This design was run with a modified .lib file in place of the original IHP SG13G2 PDK's. Gate delays, capacitances and power were changed (see the excerpt below), so these are not the results of the original IHP SG13G2. The PDK's .lef, .gds and wire RC files are unchanged.

`src/rtl/pwm_deadtime.sv`:
```
// pwm_deadtime: turns the three single-ended PWM commands into complementary
// high-side / low-side gate drives with a programmable dead time per leg.
// Adds enable/coast control and a sticky fault shutdown ahead of the gate drivers.
// Each command is registered once. Each phase then runs its own small FSM and
// dead-time counter. The gate outputs come straight from flops.
// Optional feature: define DT_SWALLOW_CNT_EN to add the swallow_cnt output.
// swallow_cnt counts aborted dead-time intervals and saturates at all-ones.

module pwm_deadtime #(
  parameter int DT_WIDTH  = 8,
  parameter int CNT_WIDTH = 16
) (
  input  logic                clk,
  input  logic                rstb,
  input  logic                en,
  input  logic [DT_WIDTH-1:0] dead_cycles,
  input  logic                pwmA_in,
  input  logic                pwmB_in,
  input  logic                pwmC_in,
  input  logic                fault_in,
  input  logic                fault_clr,
  output logic                pwmA_hi_out,
  output logic                pwmA_lo_out,
  output logic                pwmB_hi_out,
  output logic                pwmB_lo_out,
  output logic                pwmC_hi_out,
  output logic                pwmC_lo_out,
  output logic                fault_out
`ifdef DT_SWALLOW_CNT_EN
  ,
  output logic [CNT_WIDTH-1:0] swallow_cnt
`endif
);

  localparam int NPH = 3;

  typedef enum logic [2:0] {
    ST_OFF,
    ST_LO_ON,
    ST_DT_TO_HI,
    ST_HI_ON,
    ST_DT_TO_LO
  } phase_state_t;

  logic [NPH-1:0]      pwm_in;
  logic [NPH-1:0]      cmd_q;
  logic [NPH-1:0]      hi_q;
  logic [NPH-1:0]      lo_q;
  logic                fault_q;
  logic                force_off;
  phase_state_t        state_q [NPH];
  phase_state_t        state_d [NPH];
  logic [DT_WIDTH-1:0] cnt_q   [NPH];
  logic [DT_WIDTH-1:0] cnt_d   [NPH];
`ifdef DT_SWALLOW_CNT_EN
  logic [NPH-1:0]      abort;
`endif

  assign pwm_in = {pwmC_in, pwmB_in, pwmA_in};

  // A new fault, a latched fault or coast forces every leg to OFF.
  // OFF needs no dead time because both gates are already being released.
  assign force_off = fault_in | fault_q | ~en;

  // Per-phase next state and dead-time counter.
  always_comb begin
    for (int p = 0; p < NPH; p++) begin
      // NOTE: every combinational output gets a default before any branch, so no path can infer a latch.
      state_d[p] = state_q[p];
      cnt_d[p]   = cnt_q[p];
`ifdef DT_SWALLOW_CNT_EN
      abort[p]   = 1'b0;
`endif
      if (force_off) begin
        state_d[p] = ST_OFF;
      end else begin
        case (state_q[p])
          // Leaving OFF always goes low side first to precharge the bootstrap.
          ST_OFF: state_d[p] = ST_LO_ON;
          ST_LO_ON: begin
            if (cmd_q[p]) begin
              state_d[p] = ST_DT_TO_HI;
              cnt_d[p]   = dead_cycles;
            end
          end
          ST_DT_TO_HI: begin
            // A command that returns before the gap ends swallows the pulse.
            if (!cmd_q[p]) begin
              state_d[p] = ST_LO_ON;
`ifdef DT_SWALLOW_CNT_EN
              abort[p]   = 1'b1;
`endif
            end else if (cnt_q[p] == '0) begin
              state_d[p] = ST_HI_ON;
            end else begin
              cnt_d[p] = cnt_q[p] - DT_WIDTH'(1);
            end
          end
          ST_HI_ON: begin
            if (!cmd_q[p]) begin
              state_d[p] = ST_DT_TO_LO;
              cnt_d[p]   = dead_cycles;
            end
          end
          ST_DT_TO_LO: begin
            if (cmd_q[p]) begin
              state_d[p] = ST_HI_ON;
`ifdef DT_SWALLOW_CNT_EN
              abort[p]   = 1'b1;
`endif
            end else if (cnt_q[p] == '0) begin
              state_d[p] = ST_LO_ON;
            end else begin
              cnt_d[p] = cnt_q[p] - DT_WIDTH'(1);
            end
          end
          default: state_d[p] = ST_OFF;
        endcase
      end
    end
  end

  // Command, fault, state, counter and gate registers. Reset wins at the edge where it is sampled.
  always_ff @(posedge clk) begin
    if (!rstb) begin
      cmd_q   <= '0;
      hi_q    <= '0;
      lo_q    <= '0;
      fault_q <= 1'b0;
      for (int p = 0; p < NPH; p++) begin
        // NOTE: these per-phase arrays are a few flops, not a RAM, so they are reset like any other register.
        state_q[p] <= ST_OFF;
        cnt_q[p]   <= '0;
      end
    end else begin
      // NOTE: non-blocking assignments let all state update together at the edge, whatever the statement order.
      cmd_q <= pwm_in;
      if (fault_in) begin
        fault_q <= 1'b1;
      end else if (fault_clr) begin
        fault_q <= 1'b0;
      end
      for (int p = 0; p < NPH; p++) begin
        state_q[p] <= state_d[p];
        cnt_q[p]   <= cnt_d[p];
        // Gates are decoded from the next state and then registered, so they never glitch.
        hi_q[p]    <= (state_d[p] == ST_HI_ON);
        lo_q[p]    <= (state_d[p] == ST_LO_ON);
      end
    end
  end

`ifdef DT_SWALLOW_CNT_EN
  logic [CNT_WIDTH-1:0] swallow_q;
  logic [1:0]           n_abort;
  logic [CNT_WIDTH:0]   swallow_sum;

  // Add the number of phases that aborted at this edge. The extra bit of swallow_sum flags overflow.
  always_comb begin
    n_abort     = 2'(abort[0]) + 2'(abort[1]) + 2'(abort[2]);
    swallow_sum = {1'b0, swallow_q} + (CNT_WIDTH + 1)'(n_abort);
  end

  // Saturating swallowed-pulse counter. An accepted fault clear also zeroes it.
  always_ff @(posedge clk) begin
    if (!rstb) begin
      swallow_q <= '0;
    end else if (fault_clr && !fault_in) begin
      swallow_q <= '0;
    end else if (swallow_sum[CNT_WIDTH]) begin
      swallow_q <= '1;
    end else begin
      swallow_q <= swallow_sum[CNT_WIDTH-1:0];
    end
  end

  assign swallow_cnt = swallow_q;
`endif

  assign pwmA_hi_out = hi_q[0];
  assign pwmA_lo_out = lo_q[0];
  assign pwmB_hi_out = hi_q[1];
  assign pwmB_lo_out = lo_q[1];
  assign pwmC_hi_out = hi_q[2];
  assign pwmC_lo_out = lo_q[2];
  assign fault_out   = fault_q;

endmodule
```
`config.mk`:
```
export PLATFORM = ihp-sg13g2
export DESIGN_NAME = pwm_deadtime
export DESIGN_NICKNAME = d
export VERILOG_FILES = /design/src/rtl/pwm_deadtime.sv
export SDC_FILE = /design/constraint.sdc
export NUM_CORES = 1
export LEC_CHECK = 0
export ABC_AREA = 1
export BUFFER_PORTS_ARGS = -buffer_cell sg13g2_buf_2
export CAP_MARGIN = 20
export CORE_MARGIN = 20
export CORE_UTILIZATION = 55
export DETAILED_ROUTE_END_ITERATION = 12
export LIB_FILES = /design/modified/sg13g2_stdcell_typ_1p20V_25C.lib
export PLACE_DENSITY = 0.72
export SLEW_MARGIN = 30
export SYNTH_ARGS = -nofsm -noshare
export SYNTH_HDL_FRONTEND = slang
export SYNTH_SLANG_ARGS = --single-unit
```
`constraint.sdc`:
```
create_clock -name clk -period 2.7 [get_ports clk]
set_clock_uncertainty 0.1 [all_clocks]
set_input_delay 0.27 -clock clk [delete_from_list [all_inputs] [get_ports clk]]
set_output_delay 0.27 -clock clk [all_outputs]
set_load 0.005 [all_outputs]
```
`ihp-sg13g2_excerpts/config.mk`:
```
# From ihp-sg13g2/config.mk (excerpt)
# A value set with ?= is a default, which the design's own settings replace.
export DONT_USE_CELLS += \
sg13g2_lgcp_1 \
sg13g2_sighold \
sg13g2_slgcp_1 \
sg13g2_dfrbp_2
export CORE_MARGIN ?= 17.5
export PLACE_DENSITY ?= 0.65
export MIN_ROUTING_LAYER    ?= Metal2
export MAX_ROUTING_LAYER    ?= Metal5
```
`ihp-sg13g2_excerpts/tech.lef`:
```
# From ihp-sg13g2/lef/sg13g2_tech.lef (excerpt)
LAYER Metal1
  TYPE ROUTING ;
  DIRECTION HORIZONTAL ;
  PITCH 0.42 ;
  WIDTH 0.16 ;
END Metal1
LAYER Metal2
  TYPE ROUTING ;
  DIRECTION VERTICAL ;
  PITCH 0.48 ;
  WIDTH 0.20 ;
END Metal2
LAYER Metal3
  TYPE ROUTING ;
  DIRECTION HORIZONTAL ;
  PITCH 0.42 ;
  WIDTH 0.20 ;
END Metal3
LAYER Metal4
  TYPE ROUTING ;
  DIRECTION VERTICAL ;
  PITCH 0.48 ;
  WIDTH 0.20 ;
END Metal4
LAYER Metal5
  TYPE ROUTING ;
  DIRECTION HORIZONTAL ;
  PITCH 0.42 ;
  WIDTH 0.20 ;
END Metal5
# From ihp-sg13g2/lef/sg13g2_stdcell.lef (excerpt)
SITE CoreSite
  CLASS CORE ;
  SIZE 0.48 BY 3.78 ;
END CoreSite
```
`ihp-sg13g2_excerpts/setRC.tcl`:
```
# From ihp-sg13g2/setRC.tcl (excerpt)
# kohm/um and pF/um, for estimates until the routed wires are extracted.
set_layer_rc -layer Metal2 -resistance 2.53519E-03 -capacitance 1.69121E-04
set_layer_rc -layer Metal3 -resistance 1.54329E-03 -capacitance 1.82832E-04
set_layer_rc -layer Metal4 -resistance 6.31424E-04 -capacitance 1.66454E-04
set_layer_rc -layer Metal5 -resistance 6.84051E-04 -capacitance 8.57431E-05
set_wire_rc -signal -resistance 2.07259E-03 -capacitance 1.73072E-04
set_wire_rc -clock -resistance 2.48603E-03 -capacitance 1.44812E-04
```
`ihp-sg13g2_excerpts/modified/cells.lib`:
```
/* Modified .lib (not the original IHP SG13G2 values) */
/* Excerpt of the modified library that the flow read. It holds, for a selection of cell families,
   the type with the most total area after synthesis of run 1. It also covers part of the worst
   setup path after synthesis of run 1. Some of that path's arcs have their delay table, with only
   the index points near the path's slews and loads. Further tables are examples, with their first
   few index points only. Everything else is left out. */
/* /design/modified/sg13g2_stdcell_typ_1p20V_25C.lib (modified) */
library (sg13g2_stdcell_typ_1p20V_25C) {
  delay_model : table_lookup;
  capacitive_load_unit (1,pf);
  leakage_power_unit : "1pW";
  time_unit : "1ns";
  voltage_unit : "1V";
  nom_voltage : 1.2;
  power_lut_template (POWER_7x7ds1) {
    variable_1 : input_transition_time;
    variable_2 : total_output_net_capacitance;
  }
  lu_table_template (TIMING_DELAY_7x7ds1) {
    variable_1 : input_net_transition;
    variable_2 : total_output_net_capacitance;
  }
  power_lut_template (passive_POWER_7x1ds1) {
    variable_1 : input_transition_time;
  }
  cell (sg13g2_a21oi_1) {
    area : 9.072;
    cell_leakage_power : 215.217;
    pin (Y) {
      direction : "output";
      function : "!((A1*A2)+B1)";
      internal_power () {
        related_pin : "B1";
        rise_power (POWER_7x7ds1) {
          index_1 ("0.0186, 0.0966, 0.174");
          index_2 ("0.001, 0.0234");
          values ( \
            "0.00394656, 0.00473398", \
            "0.00384195, 0.00429602", \
            "0.00411295, 0.0041613" \
          );
        }
      }
    }
    pin (A1) {
      direction : "input";
      capacitance : 0.00286322;
    }
    pin (A2) {
      direction : "input";
      capacitance : 0.00289702;
    }
    pin (B1) {
      direction : "input";
      capacitance : 0.00273438;
    }
  }
  cell (sg13g2_a21oi_2) {
    area : 14.5152;
    pin (Y) {
      direction : "output";
      function : "!((A1*A2)+B1)";
      timing () {
        related_pin : "A1";
        timing_sense : negative_unate;
        timing_type : combinational;
        cell_fall (TIMING_DELAY_7x7ds1) {
          index_1 ("0.0186, 0.0966");
          index_2 ("0.001, 0.0468");
          values ( \
            "0.0270709, 0.100222", \
            "0.0477929, 0.131745" \
          );
        }
      }
    }
    pin (A1) {
      direction : "input";
      capacitance : 0.00552239;
    }
    pin (A2) {
      direction : "input";
      capacitance : 0.00577627;
    }
    pin (B1) {
      direction : "input";
      capacitance : 0.0053581;
    }
  }
  cell (sg13g2_and2_1) {
    area : 9.072;
    cell_leakage_power : 317.879;
    pin (X) {
      direction : "output";
      function : "(A*B)";
      timing () {
        related_pin : "A";
        timing_sense : positive_unate;
        timing_type : combinational;
        cell_fall (TIMING_DELAY_7x7ds1) {
          index_1 ("0.0186, 0.0966");
          index_2 ("0.001, 0.0234");
          values ( \
            "0.0620186, 0.123528", \
            "0.0989313, 0.161974" \
          );
        }
      }
    }
    pin (A) {
      direction : "input";
      capacitance : 0.00180522;
    }
    pin (B) {
      direction : "input";
      capacitance : 0.00180065;
    }
  }
  cell (sg13g2_buf_8) {
    area : 23.5872;
    cell_leakage_power : 1274.55;
    pin (X) {
      direction : "output";
      function : "A";
      timing () {
        related_pin : "A";
        timing_sense : positive_unate;
        timing_type : combinational;
        cell_fall (TIMING_DELAY_7x7ds1) {
          index_1 ("0.0186, 0.0966");
          index_2 ("0.001, 0.1872");
          values ( \
            "0.0851051, 0.173588", \
            "0.135267, 0.225384" \
          );
        }
      }
    }
    pin (A) {
      direction : "input";
      capacitance : 0.00788052;
    }
  }
  cell (sg13g2_dfrbpq_1) {
    area : 48.9888;
    cell_leakage_power : 658.566;
    pin (Q) {
      direction : "output";
      function : "IQ";
      timing () {
        related_pin : "CLK";
        timing_sense : non_unate;
        timing_type : rising_edge;
        cell_fall (TIMING_DELAY_7x7ds1) {
          index_1 ("0.0186, 0.0966, 0.174");
          index_2 ("0.001, 0.0234");
          values ( \
            "0.183599, 0.24885", \
            "0.228354, 0.293755", \
            "0.258441, 0.323807" \
          );
        }
      }
    }
    pin (CLK) {
      direction : "input";
      capacitance : 0.00227114;
      internal_power () {
        rise_power (passive_POWER_7x1ds1) {
          index_1 ("0.0186, 0.0966, 0.174");
          values ( \
            "0.0157969, 0.0152445, 0.0152823" \
          );
        }
      }
    }
    pin (D) {
      direction : "input";
      capacitance : 0.00116409;
    }
    pin (RESET_B) {
      direction : "input";
      capacitance : 0.00417106;
    }
    ff (IQ,IQN) {
      clear : "RESET_B'";
      clocked_on : "CLK";
      next_state : "D";
    }
  }
  cell (sg13g2_inv_1) {
    area : 5.4432;
    cell_leakage_power : 92.6147;
    pin (Y) {
      direction : "output";
      function : "!(A)";
      timing () {
        related_pin : "A";
        timing_sense : negative_unate;
        timing_type : combinational;
        cell_rise (TIMING_DELAY_7x7ds1) {
          index_1 ("0.0186, 0.0966");
          index_2 ("0.001, 0.0234, 0.039");
          values ( \
            "0.0195365, 0.0806521, 0.12173", \
            "0.0378417, 0.12101, 0.163725" \
          );
        }
      }
    }
    pin (A) {
      direction : "input";
      capacitance : 0.00209324;
    }
  }
  cell (sg13g2_nand2_1) {
    area : 7.2576;
    cell_leakage_power : 138.93;
    pin (Y) {
      direction : "output";
      function : "!(A*B)";
      internal_power () {
        related_pin : "B";
        rise_power (POWER_7x7ds1) {
          index_1 ("0.0186, 0.0966");
          index_2 ("0.001, 0.0234, 0.039");
          values ( \
            "0.00358694, 0.00385824, 0.00381286", \
            "0.00330642, 0.00360792, 0.00361748" \
          );
        }
      }
    }
    pin (A) {
      direction : "input";
      capacitance : 0.00253962;
    }
    pin (B) {
      direction : "input";
      capacitance : 0.00262075;
    }
  }
  cell (sg13g2_nand2_2) {
    area : 10.8864;
    pin (Y) {
      direction : "output";
      function : "!(A*B)";
      timing () {
        related_pin : "A";
        timing_sense : negative_unate;
        timing_type : combinational;
        cell_rise (TIMING_DELAY_7x7ds1) {
          index_1 ("0.0186, 0.0966");
          index_2 ("0.001, 0.0468, 0.078");
          values ( \
            "0.0206492, 0.08756, 0.131367", \
            "0.0393616, 0.130646, 0.175972" \
          );
        }
      }
    }
    pin (A) {
      direction : "input";
      capacitance : 0.00492063;
    }
    pin (B) {
      direction : "input";
      capacitance : 0.00502755;
    }
  }
  cell (sg13g2_nor2_1) {
    area : 7.2576;
    cell_leakage_power : 167.505;
    pin (Y) {
      direction : "output";
      function : "!(A+B)";
    }
    pin (A) {
      direction : "input";
      capacitance : 0.00258458;
    }
    pin (B) {
      direction : "input";
      capacitance : 0.0024812;
    }
  }
  cell (sg13g2_nor2_2) {
    area : 10.8864;
    pin (Y) {
      direction : "output";
      function : "!(A+B)";
      timing () {
        related_pin : "A";
        timing_sense : negative_unate;
        timing_type : combinational;
        cell_rise (TIMING_DELAY_7x7ds1) {
          index_1 ("0.0186, 0.0966");
          index_2 ("0.001, 0.0234, 0.039");
          values ( \
            "0.0476675, 0.128506, 0.183388", \
            "0.075901, 0.165647, 0.221492" \
          );
        }
      }
      timing () {
        related_pin : "B";
        timing_sense : negative_unate;
        timing_type : combinational;
        cell_rise (TIMING_DELAY_7x7ds1) {
          index_1 ("0.0966, 0.174, 0.3294");
          index_2 ("0.001, 0.0234");
          values ( \
            "0.0624177, 0.161223", \
            "0.0751967, 0.195552", \
            "0.0929188, 0.248046" \
          );
        }
      }
    }
    pin (A) {
      direction : "input";
      capacitance : 0.00493282;
    }
    pin (B) {
      direction : "input";
      capacitance : 0.00476367;
    }
  }
  cell (sg13g2_o21ai_1) {
    area : 9.072;
    cell_leakage_power : 187.427;
    pin (Y) {
      direction : "output";
      function : "!((A1+A2)*B1)";
      timing () {
        related_pin : "A1";
        timing_sense : negative_unate;
        timing_type : combinational;
        cell_rise (TIMING_DELAY_7x7ds1) {
          index_1 ("0.0186, 0.0966");
          index_2 ("0.001, 0.0234");
          values ( \
            "0.0782046, 0.261644", \
            "0.111558, 0.299557" \
          );
        }
      }
    }
    pin (A1) {
      direction : "input";
      capacitance : 0.0028321;
    }
    pin (A2) {
      direction : "input";
      capacitance : 0.0028061;
    }
    pin (B1) {
      direction : "input";
      capacitance : 0.00269609;
    }
  }
  cell (sg13g2_tiehi) {
    area : 7.2576;
    cell_leakage_power : 67.3567;
    pin (L_HI) {
      direction : "output";
      function : "1";
    }
  }
  cell (sg13g2_xnor2_1) {
    area : 14.5152;
    cell_leakage_power : 286.307;
    pin (Y) {
      direction : "output";
      function : "!(A^B)";
      timing () {
        related_pin : "A";
        timing_sense : non_unate;
        timing_type : combinational;
        cell_rise (TIMING_DELAY_7x7ds1) {
          index_1 ("0.0186, 0.0966");
          index_2 ("0.001, 0.0234");
          values ( \
            "0.0451488, 0.154724", \
            "0.0680084, 0.181424" \
          );
        }
      }
    }
    pin (A) {
      direction : "input";
      capacitance : 0.0037666;
    }
    pin (B) {
      direction : "input";
      capacitance : 0.00340917;
    }
  }
}
```
(results with the modified .lib)
# Yosys cells after proc, flatten, opt, wreduce, memory -nomap -nowiden
# Memories as Yosys holds them, arrays and structs flattened.
# Cells that the tools add are included.
[word_totals]
register_bits = 10
ram_bits = 33
in_bits = 16
output_inout_bits = 7
elab_cells = 98
memories = 2
[mem_list]
columns = ["memory", "words", "word_bits", "read_ports", "rd_ports_with_merged_regs", "wr", "line", "text"]
rows = [
  ["cnt_q", 3, 8, 3, 0, 3, "53", "logic [DT_WIDTH-1:0] cnt_q [NPH];"],
  ["state_q", 3, 3, 3, 0, 3, "51", "phase_state_t state_q [NPH];"],
]
[op_classes]
n_addsub = 3
n_eq_ne = 18
muxes = 55
bitwise = 9
n_reduce_logical = 7
[ops]
columns = ["operator", "n"]
rows = [
  ["$mux W8", 21],
  ["$pmux W8 S4", 3],
  ["$mux W3", 24],
  ["$pmux W3 S5", 3],
  ["$eq A3 B2 Y1 const B", 9],
  ["$logic_not A8 Y1", 3],
  ["$sub A8 B1 Y8 const B", 3],
  ["$eq A3 B1 Y1 const B", 6],
  ["$eq A3 B3 Y1 const B", 3],
  ["$logic_not A3 Y1", 3],
  ["$or A1 B1 Y1", 8],
  ["$mux W1", 4],
  ["$reduce_bool A2 Y1", 1],
  ["$not A1 Y1", 1],
]

# Longest topological paths before layout
# Gate-level depths: netlist of run 1.
[logic_depth]
word_depth = 6
mapped_depth = 12
mapped_depth_nobuf = 11

# Worst setup path before layout of run 1
# Ideal clock, no wire load.
[synth_path]
path_type = "register to register"
startpoint = "mem cnt_q[2][0], in the netlist cnt_q[0][16]"
endpoint = "mem cnt_q[2][3], in the netlist cnt_q[0][19]"
setup_ns = 0.140
arrival_ns = 1.113
required_time_ns = 2.460
path_slack_ns = 1.347
path_stages_with_launch = 10
n_path_buf = 2
synth_period_minus_slack_ns = 1.353
cell_sequence = "dfrbpq_1 > nor2_2 > nand4_1 > nor2_2 > nand4_1 > buf_4 > and2_1 > buf_8 > nand2_2 > a21oi_2"
[synth_rtl]
columns = ["item", "line"]
rows = [
  ["start: declaration", "53"],
]

# Cells and area after synthesis of run 1, for the excerpt's cell types
[synth_cell_usage]
columns = ["lib_cell", "n", "total_area_um2"]
rows = [
  ["dfrbpq_1", 43, 2106.5],
  ["nand2_1", 79, 573.4],
  ["a21oi_1", 51, 462.7],
  ["inv_1", 74, 402.8],
  ["o21ai_1", 18, 163.3],
  ["xnor2_1", 10, 145.2],
  ["a21oi_2", 8, 116.1],
  ["nor2_1", 11, 79.8],
  ["buf_8", 2, 47.2],
  ["nand2_2", 4, 43.5],
  ["nor2_2", 4, 43.5],
  ["and2_1", 1, 9.1],
  ["tiehi", 1, 7.3],
  ["other types (13)", 55, 589.5],
  ["all cells", 361, 4789.8],
]

# Worst setup path after synthesis of run 1, arc by arc
# Ideal clock, no wire load.
[synth_launch]
path_type = "register to register"
launch_clock_arrival_ns = 0.0000
[synth_path_arcs]
columns = ["lib_cell", "arc", "edges", "input_slew_ns", "fanout", "output_load_pF", "arc_delay_ns"]
rows = [
  ["dfrbpq_1", "CLK -> Q", "rise -> fall", 0.0000, 4, 0.0136, 0.2096],
  ["nor2_2", "A -> Y", "fall -> rise", 0.0602, 3, 0.0077, 0.0882],
  ["nand4_1", "A -> Y", "rise -> fall", 0.0659, 3, 0.0109, 0.1555],
  ["nor2_2", "B -> Y", "fall -> rise", 0.1594, 4, 0.0111, 0.1253],
  ["nand4_1", "A -> Y", "rise -> fall", 0.1046, 1, 0.0033, 0.1052],
  ["buf_4", "A -> X", "fall -> fall", 0.0873, 10, 0.0274, 0.1538],
  ["and2_1", "A -> X", "fall -> fall", 0.0507, 1, 0.0078, 0.0960],
  ["buf_8", "A -> X", "fall -> fall", 0.0398, 7, 0.0339, 0.1145],
  ["nand2_2", "A -> Y", "fall -> rise", 0.0390, 1, 0.0055, 0.0327],
  ["a21oi_2", "A1 -> Y", "rise -> fall", 0.0358, 1, 0.0012, 0.0319],
]
[synth_capture]
arrival_ns = 1.1127
required_time_ns = 2.4596
path_slack_ns = 1.3470

(results with the modified .lib)
==> run metrics, run 1 <==
drt pass-1 iters=4; Max-Cap Viols=0; worst vdd ir=7800 uV; mapped cell area=4790 sq um; DR WL/cell=17.2 microns; cell row count=23; CTS tree=done; Yosys warning count=3; biggest area consumer among synthesized cells=dfrbpq_1; CTS buffer count=9; CTS root buffer=buf_4; Die Ht=around 130 microns; Seq/Total Area, Yosys=about 44%; number of primary I/O pins=23; Metal3 WL post-DR=around 3.2 mm; routability cong.=between 0.4 and 0.5; count leader, synth=nand2_1; final hold vios=0; largest net degree at the start of global routing=9; setup TNS=0 ns; Worst-Margin Slew=0.327 ns; Longest Clk Path Bufs=2; drt drc=0; H-tree levels=3; max-fanout violation count=0; area grow syn2layout=14.1%; Hold Startpoint=pwmC_in; beginning of the critical path=state_q[0][7]; critical path peak fanout=8; Metal4 WL post-DR=221 microns; Crit. End Element=register; Hold EP=cmd_q[2]; Worst-path clk slew=around 0.06 ns; First DRT Iteration DRCs=approximately 140; Worst Setup Path Type=reg -> reg; Syn Inst Count=361; top post-synthesis cells by count=nand2_1 (79), inv_1 (74), a21oi_1 (51); later-pin clock latency in the skew report=around 0.31 ns; Lkg Pwr=approximately 0.23 uW; via density per instance=5.14; dpl hpwl=between 6 and 7 mm; critical path startpoint category=register; Num Clock Sinks=between 40 and 50; R2R cell count=10; RSZ-0062 raised after global routing=false; Worst EP required=about 2.8 ns; Ant. Diodes=0; die area=~18000 sq um; Setup-failing EPs final=0; r2r startpoint=state_q[0][7]; Slew HR=87.0%; initial antenna violation count=0; worst r2r dst=cnt_q[0][19]; fin crit period=1.74 ns; syn avg cell area=13.3 sq um; run status=finished, final reports clean; fraction of layout cells with a size suffix above 1=roughly an eighth; Congestion Overflow GR=0; Peak Freq=574 MHz; Post-Route WL=approximately 7.6 mm; Synth top area share=a little over two fifths; first-pass GRT wire length=roughly 13 mm; overall power=between 1500 and 2000 uW; Netlist cell types=26; Worst Hold Class=in -> reg; crit path DAT=1.81 ns; Total GRT Usage=roughly 6.3%; synthesized flop and latch total=between 40 and 50; CTS resizes=0; vias in the first global route=about 2200; CORE AREA=between 8000 and 9000 sq um; Starting Density=~59%; Post-CTS Setup Bufs=0; Slew Limit Fails=0; WL Metal2=about 4.2 mm; via count=2271; Reg2Reg Setup Slack=roughly 0.96 ns; die width=133 microns; Tapcells=0; Final period util=between 60 and 70%; Synth area leaders=dfrbpq_1 (44%), nand2_1 (12%), a21oi_1 (9.7%); Post-synth top flop=dfrbpq_1; Port-buffer cells=22; WHS Path Cells=3; ANT nets after route=0; Layout Nets=approximately 460; PD cells=slightly above 300 nW/um^2
## placed cells by master, fill, tap and decap left out, types with 5 or more instances in the layout
cell type	netlist	final
a22oi_1	5	5
tiehi	1	43
nand3b_1	7	7
nand4_1	6	6
buf_4	1	9
nor2_1	11	11
xnor2_1	10	10
buf_1	4	10
o21ai_1	18	18
nand2_1	79	79
a21oi_2	8	8
buf_2	2	27
a21oi_1	51	51
nand3_1	14	14
inv_1	74	74
dfrbpq_1	43	43
## cell families (layout without fill, tap and decap cells)
kind of cell    Yosys count  in the layout  share of synthesized area, %
buf+inv                  85            124                          11.0
compound gates           85             85                          17.4
xor+xnor                 13             13                          3.94
flops                    43             43                          44.0
simple gates            134            134                          23.5
other cells               1             43                         0.152
## critical path: stages, from the launching register on
cell      delay (ns)
dfrbpq_1        0.27
nand3_1         0.14
nand2_1         0.12
inv_1           0.12
nand2_1         0.08
nand2_1         0.08
a21oi_2         0.06
buf_1           0.20
and2_1          0.28
nand2_2         0.09
a21oi_2         0.05
## state kept, by name, indices dropped and copies added (netlist names)
signal	count
cmd_q	3
lo_q	3
hi_q	3
state_q	9
cnt_q	24
fault_out	1
## repair_timing
action | in CTS | in global routing
hold buffers | 0 | 2
endpoints found under the hold margin | 0 | 2
endpoints found under the setup margin | 0 | 0
## worst max-delay path by stage
stage / to / slack [ns] / cells after the start
finish: cnt_q[0][19] / 0.96 / 10
CTS: cnt_q[0][19] / 0.97 / 10
global placement: cnt_q[0][17] / 1.0 / 8
floorplan: cnt_q[0][19] / 1.35 / 9
detailed placement: cnt_q[0][19] / 1.0 / 10
global route: cnt_q[0][19] / 0.77 / 11
## per-stage QoR
stage / instance area, sq um / hold WS, ns / worst slack, ns / cells / utilization (%)
floorplan: 5090 / 0.198 / 1.35 / 403 / -
global placement: 5260 / 0.211 / 0.995 / 426 / 64.9
detailed placement: 5260 / 0.216 / 0.996 / 426 / 64.9
CTS: 5430 / 0.00578 / 0.966 / 440 / 67.1
global route: 5470 / 0.00667 / 0.774 / 442 / 67.5
finish: 5470 / 0.0356 / 0.957 / 442 / 67.5
## cell type report
class,instances,area (sq um)
clock buffers,14,176
multi-input cells,232,2150
repair buffers,34,305
inverters,76,417
flip-flops and latches,43,2110
fillers,453,2630
tie cells,43,312
## power by group
part / internal, uW / switching, uW
clock: 251 / 129
sequential: 1240 / 3.37
combinational: 41.7 / 35.1
total: 1530 / 168
## layer usage
metal | share of wire [%] | global-route usage, % | vias to the layer above
Metal1 | - | - | 1286
Metal2 | 55 | 16.5 | 944
Metal3 | 42 | 9.59 | 41
Metal4 | 2.9 | 0 | 0
Metal5 | 0 | 0 | -
Power figures use the tool's default switching activity.
==> run 2: changes to the inputs <==
--- a/config.mk
+++ b/config.mk
@@ -5,14 +5,14 @@
 export SDC_FILE = /design/constraint.sdc
 export NUM_CORES = 1
 export LEC_CHECK = 0
-export ABC_AREA = 1
+export ABC_AREA = 0
 export BUFFER_PORTS_ARGS = -buffer_cell sg13g2_buf_2
 export CAP_MARGIN = 20
 export CORE_MARGIN = 20
 export CORE_UTILIZATION = 55
 export DETAILED_ROUTE_END_ITERATION = 12
 export LIB_FILES = /design/modified/sg13g2_stdcell_typ_1p20V_25C.lib
-export PLACE_DENSITY = 0.72
+export PLACE_DENSITY = 0.74
 export SLEW_MARGIN = 30
 export SYNTH_ARGS = -nofsm -noshare
 export SYNTH_HDL_FRONTEND = slang
==> constraint.sdc (replaced) <==
create_clock -name clk -period 1.6 [get_ports clk]
set_clock_uncertainty 0.1 [all_clocks]
set_input_delay 0.16 -clock clk [delete_from_list [all_inputs] [get_ports clk]]
set_output_delay 0.16 -clock clk [all_outputs]
set_load 0.005 [all_outputs]
(results with the modified .lib)
==> run metrics, run 2 <==
WL Metal2=4.84 mm (+15%); Yosys warning count=3 (unchanged); main combinational cell family by area after synthesis=simple AND/OR/NAND/NOR gates; Worst EP required=1.68 ns (-1.08 ns); Seq/Total Area, Yosys=41.4% (-2.6 points); Compound-Gate Fraction of Synth Area=18.9% (+1.4 points); CP max stage cell=dfrbpq_1; Top reg by flops=cnt_q; Final period util=89.6% (+25 points); Metal3 WL post-DR=3.95 mm (+25%); Synth top area share=41.4% (-2.6 points); fraction of layout cells with a size suffix above 1=10.7% (-2.6 points); syn avg cell area=15.0 sq um (+13%); routability cong.=0.478 (-1.9%); Metal4 WL post-DR=302 microns (+37%); Peak Freq=697 MHz (+22%); critical path startpoint category=register; hold_ws=0.0117 ns (-0.0239 ns); Post-Route WL=9.10 mm (+20%); post-synthesis mux area share=6.42% (+6.4 points); Simple-Gate Fraction of Synth Area=24.9% (+1.4 points); Port-buffer cells=22 (unchanged); DP Area=5520 sq um (+4.9%); setup TNS=0 ns (unchanged); Longest Clk Path Bufs=2 (unchanged); Syn Inst Count=339 (-6.1%); mapped cell area=5090 sq um (+6.3%); Worst Setup Path Type=reg -> reg; Reg2Reg Setup Slack=0.17 ns (-0.79 ns); vias in the first global route=2540 (+15%); CTS tree=done; CTS root buffer=buf_4; crit-path most repeated cell=o21ai_1; CORE AREA=8710 sq um (+7.6%); # fillers=458 (+1.1%); die area=18500 sq um (+4.4%); die width=136 microns (+2.2%); leading registers by flop count=cnt_q x24, state_q x9; cts hold-fix bufs=8 (+8); H-tree levels=3 (unchanged); dpl hpwl=6.93 mm (+15%); Worst-path clk slew=0.06 ns (about the same); Total GRT Usage=7.15% (+0.86 points); first-pass GRT wire length=15.0 mm (+19%); Worst-Margin Slew=0.330 ns (+0.00305 ns); Starting Density=58.4% (-0.73 points); area grow syn2layout=14.4%; initial antenna violation count=0 (unchanged); Max-Cap Viols=0 (unchanged); PD cells=496 nW/um^2 (+60%); CP max stage delay=0.32 ns (+0.04 ns); later-pin clock latency in the skew report=0.33 ns (+0.02 ns); Final Cell Area=5820 sq um (+6.5%); CTS resizes=0 (unchanged); Lkg Pwr=0.269 uW (+14%); worst vdd ir=4330 uV (-44%); Num Clock Sinks=43 (unchanged); via density per instance=5.92 (+15%); Largest register FFs=24 (unchanged); biggest area consumer among synthesized cells=dfrbpq_1; Slew Limit Fails=0 (unchanged); RSZ-0062 raised after global routing=false; XOR/XNOR share of the synthesized area=1.14% (-2.8 points); number of primary I/O pins=23 (unchanged); Synth area leaders=dfrbpq_1 (41%), mux2_1 (6.4%), o21ai_1 (6.2%); final hold vios=0 (unchanged); crit path DAT=1.52 ns (-0.29 ns); Tapcells=0 (unchanged); critical path peak fanout=8 (unchanged); Slew HR=86.9% (-0.12 points); Post-CTS Setup Bufs=0 (unchanged); CTS buffer count=9 (unchanged); run status=finished, final reports clean; ANT nets after route=0 (unchanged); Crit. End Element=register; fin crit period=1.43 ns (-0.309 ns); Die Ht=136 microns (+2.2%); Post-synth top flop=dfrbpq_1; Netlist cell types=35 (+35%); final core utilization=66.9% (-0.67 points); Congestion Overflow GR=0 (unchanged); Layout Nets=442 (-2.9%); worst-path cell chain=nor2b_1, o21ai_1, a21oi_2, buf_1, o21ai_1, a21oi_1; Ant. Diodes=0 (unchanged); drt pass-1 iters=4 (unchanged); DR WL/cell=21.2 microns (+24%); top post-synthesis cells by count=dfrbpq_1 (43), nor2_1 (36), o21ai_1 (35); largest net degree at the start of global routing=9 (unchanged); synthesized flop and latch total=43 (unchanged); via count=2539 (+12%); Worst Hold Class=in -> reg; cell row count=24 (+4.3%); count leader, synth=dfrbpq_1; max-fanout violation count=0 (unchanged); most frequent cells in the layout=dfrbpq_1 (43), tiehi (43), nor2_1 (36); Setup-failing EPs final=0 (unchanged); First DRT Iteration DRCs=111 (-20%); drt drc=0 (unchanged)
==> run 2: changes by cell type in the layout (fill, tap and decap cells not counted), sizes merged, moves of 6 or more <==
cell         previous run  this run
buf                    46        61
a21oi                  59        33
mux2                    0        18
xnor2                  10         1
nand2                  83        27
dlygate4sd3             2         8
and2                    1        10
a21o                    3        17
o21ai                  18        35
nor2                   15        38
inv                    76        16
nor3                    0        13
==> run 2: path summary, 6_finish.rpt <==
| kind | cells after the start | from | to |
|---|---|---|---|
| max | 6 | state_q[0][4] | cnt_q[0][8] |
| min | 4 | dead_cycles[2] | cnt_q[0][2] |
| max reg2reg | 6 | state_q[0][4] | cnt_q[0][8] |
| min reg2reg | 2 | cnt_q[0][2] | cnt_q[0][2] |
==> run 2: logic make-up after synthesis <==
logic type	Yosys count
multiplexers	18
other	1
XOR/XNOR	4
AND/OR/NAND/NOR	142
AO/OA/AOI/OAI	94
buffers and inverters	37
flip-flops	43
==> run 2: final cells by class <==
class / instances / area, sq um / share of cell area (%)
Multi-Input combinational cell: 258 / 2610 / 44.8
Sequential cell: 43 / 2110 / 36.2
Inverter: 16 / 87.1 / 1.50
Clock buffer: 14 / 176 / 3.02
Tie cell: 43 / 312 / 5.36
Timing Repair Buffer: 55 / 530 / 9.10
==> run 2: metal layers <==
metal   track usage, %  up-vias  share of wire, %
Metal2            18.3     1116                53
Metal3            11.1       77                43
Metal4           0.103        2               3.3
Metal5               0        -             0.044
Metal1               -     1344                 -
==> run 2: metrics by stage <==
| step | total power [uW] | cells | setup slack [ns] |
|---|---|---|---|
| 2_1_floorplan | 2210 | 381 | 0.322 |
| 3_3_place_gp | 2240 | 407 | 0.198 |
| 3_5_place_dp | 2240 | 407 | 0.175 |
| 4_1_cts | 2900 | 429 | 0.176 |
| 5_1_grt | 2950 | 429 | 0.0403 |
| 6_report | 2890 | 429 | 0.166 |
==> run 2: report_power, final <==
part           internal [uW]  total, uW  switching (uW)
Sequential              2080       2090            7.19
Clock                    423        661             238
Combinational           79.0        138            59.4
Total                   2580       2890             305
==> run 2: critical path: cells and delay by family, from the launching register on <==
| kind | cells | cell delay, ns |
|---|---|---|
| buf+inv | 1 | 0.23 |
| compound gates | 4 | 0.41 |
| flops | 1 | 0.32 |
| simple gates | 1 | 0.24 |
==> run 3: changes to the inputs <==
--- a/config.mk
+++ b/config.mk
@@ -8,9 +8,12 @@
 export ABC_AREA = 0
 export BUFFER_PORTS_ARGS = -buffer_cell sg13g2_buf_2
 export CAP_MARGIN = 20
+export CELL_PAD_IN_SITES_DETAIL_PLACEMENT = 2
+export CELL_PAD_IN_SITES_GLOBAL_PLACEMENT = 2
 export CORE_MARGIN = 20
-export CORE_UTILIZATION = 55
+export CORE_UTILIZATION = 36
 export DETAILED_ROUTE_END_ITERATION = 12
+export HOLD_SLACK_MARGIN = 0.02
 export LIB_FILES = /design/modified/sg13g2_stdcell_typ_1p20V_25C.lib
 export PLACE_DENSITY = 0.74
 export SLEW_MARGIN = 30
(results with the modified .lib)
==> run metrics, run 3 (synthesis results as in run 2) <==
Layout Nets=445 (+0.68%); Gate power share=5.2% (+0.4 points); Worst-path clk slew=0.06 ns (about the same); Lkg Pwr=0.592 uW (+120%); PD cells=495 nW/um^2 (-0.30%); Flop pwr share=72.0% (-0.3 points); Crit. End Element=register; max-fanout violation count=0 (unchanged); critical path startpoint category=register; Max-Cap Viols=0 (unchanged); Worst Hold Class=in -> reg; CTS tree=done; beginning of the critical path=state_q[0][4]; number of primary I/O pins=23 (unchanged); Post-Layout Cell Count=432 (+0.70%); Slew HR=86.4% (-0.42 points); internal power=2590 uW (+0.22%); Reg area=2110 sq um (unchanged); via density per instance=5.92 (about the same); DR top layer=Metal4; Setup-failing EPs final=0 (unchanged); R2R cell count=6 (unchanged); # fillers=934 (+100%); RSZ-0062 raised after global routing=false; Worst Setup Path Type=reg -> reg; Reg2Reg Setup Slack=0.16 ns (about the same); Tapcells=0 (unchanged); CTS root buffer=buf_4; WHS Path Cells=3 (-1); worst vdd ir=6810 uV (+57%); placed cells=408 (+0.25%); first-pass GRT wire length=17.9 mm (+19%); fraction of layout cells with a size suffix above 1=11.3% (+0.62 points); Largest register FFs=24 (unchanged); Final Cell Area=5870 sq um (+0.81%); Top reg by flops=cnt_q; largest net degree at the start of global routing=9 (unchanged); leading registers by flop count=cnt_q x24, state_q x9; fin crit period=1.44 ns (+0.00286 ns); Metal3 WL post-DR=4.94 mm (+25%); Metal4 WL post-DR=302 microns (unchanged); Num Clock Sinks=43 (unchanged); critical path peak fanout=8 (unchanged); Worst EP required=1.68 ns (about the same); CORE AREA=13400 sq um (+54%); worst r2r dst=cnt_q[0][8]; run status=finished, final reports clean; Starting Density=37.9% (-21 points); Final period util=89.8% (+0.18 points); Sw Pwr=314 uW (+2.9%); Peak Freq=696 MHz (-0.20%); Post-Route WL=11.2 mm (+23%); initial antenna violation count=0 (unchanged); area grow syn2layout=15.3%; area of the multi-input gates=2610 sq um (+0.14%); drt pass-1 iters=4 (unchanged); Congestion Overflow GR=0 (unchanged); crit path to=cnt_q[0][8]; routability cong.=0.502 (+5.0%); DP Area=5530 sq um (+0.20%); Slew Limit Fails=0 (unchanged); Total GRT Usage=6.16% (-1.0 points); Die Ht=159 microns (+17%); r2r startpoint=state_q[0][4]; die area=25200 sq um (+36%); Longest Clk Path Bufs=2 (unchanged); dpl hpwl=8.45 mm (+22%); most frequent cells in the layout=dfrbpq_1 (43), tiehi (43), nor2_1 (35), o21ai_1 (35), a21oi_1 (31); via count=2559 (+0.79%); drt drc=0 (unchanged); Worst-Margin Slew=0.340 ns (+0.0106 ns); final core utilization=43.7% (-23 points); final hold vios=0 (unchanged); later-pin clock latency in the skew report=0.33 ns (about the same); Ant. Diodes=0 (unchanged); crit path DAT=1.52 ns (about the same); WL Metal2=5.95 mm (+23%); H-tree levels=3 (unchanged); Port-buffer cells=22 (unchanged); DR WL/cell=25.9 microns (+22%); First DRT Iteration DRCs=93 (-16%); cell row count=30 (+25%); Post-CTS Setup Bufs=0 (unchanged); vias in the first global route=2753 (+8.4%); ANT nets after route=0 (unchanged); Clock Power Share=22.9% (about the same); setup TNS=0 ns (unchanged); die width=159 microns (+17%); Net Sw Frac=10.8% (+0.25 points); CTS buffer count=9 (unchanged)
-- run 3: worst min-delay path by stage --
stage | start | endpoint | slack, ns
global route | dead_cycles[6] | cnt_q[0][14] | 0.08
detailed placement | cnt_q[0][2] | cnt_q[0][2] | 0.23
global placement | cnt_q[0][2] | cnt_q[0][2] | 0.22
floorplan | fault_in | fault_out | 0.15
finish | dead_cycles[6] | cnt_q[0][14] | 0.1
CTS | dead_cycles[6] | cnt_q[0][14] | 0.08
-- run 3: cell type report --
class	instances	area share [%]
tie	43	5.32
clock buffer	14	3.00
multi-input combinational	258	44.5
sequential	43	35.9
inverter	16	1.48
timing repair buffer	58	9.77
-- run 3: metrics by stage --
stage	setup slack, ns	hold slack, ns	total power [uW]
2_1_floorplan	0.322	0.154	2210
3_3_place_gp	0.136	0.225	2250
3_5_place_dp	0.0761	0.229	2250
4_1_cts	0.0747	0.0783	2930
5_1_grt	0.0136	0.0767	2980
6_report	0.163	0.0954	2900
-- run 3: timing repair --
item,CTS,global route
hold buffers,10,0
hold endpoints to repair,7,0
gates resized for setup,0,1
setup endpoints to repair,0,2
-- run 3: critical path, cell delays in order (launching register included) --
cell and delay [ns]:
dfrbpq_1 0.32, nor2b_1 0.25, o21ai_1 0.18, a21oi_2 0.14
buf_1 0.17, o21ai_1 0.08, a21oi_1 0.06
-- run 3: power by group through the flow --
stage | registers (uW) | logic, uW | clock network [uW]
floorplan | 2120 | 82.4 | 0
global placement | 2130 | 123 | 0
detailed placement | 2130 | 126 | 0
CTS | 2090 | 150 | 689
global route | 2090 | 166 | 733
finish | 2090 | 150 | 664
-- run 3: per-layer routing --
metal	vias up	track usage [%]
Metal5	-	0
Metal4	0	0.0715
Metal2	1169	15.6
Metal3	40	9.66
Metal1	1350	-
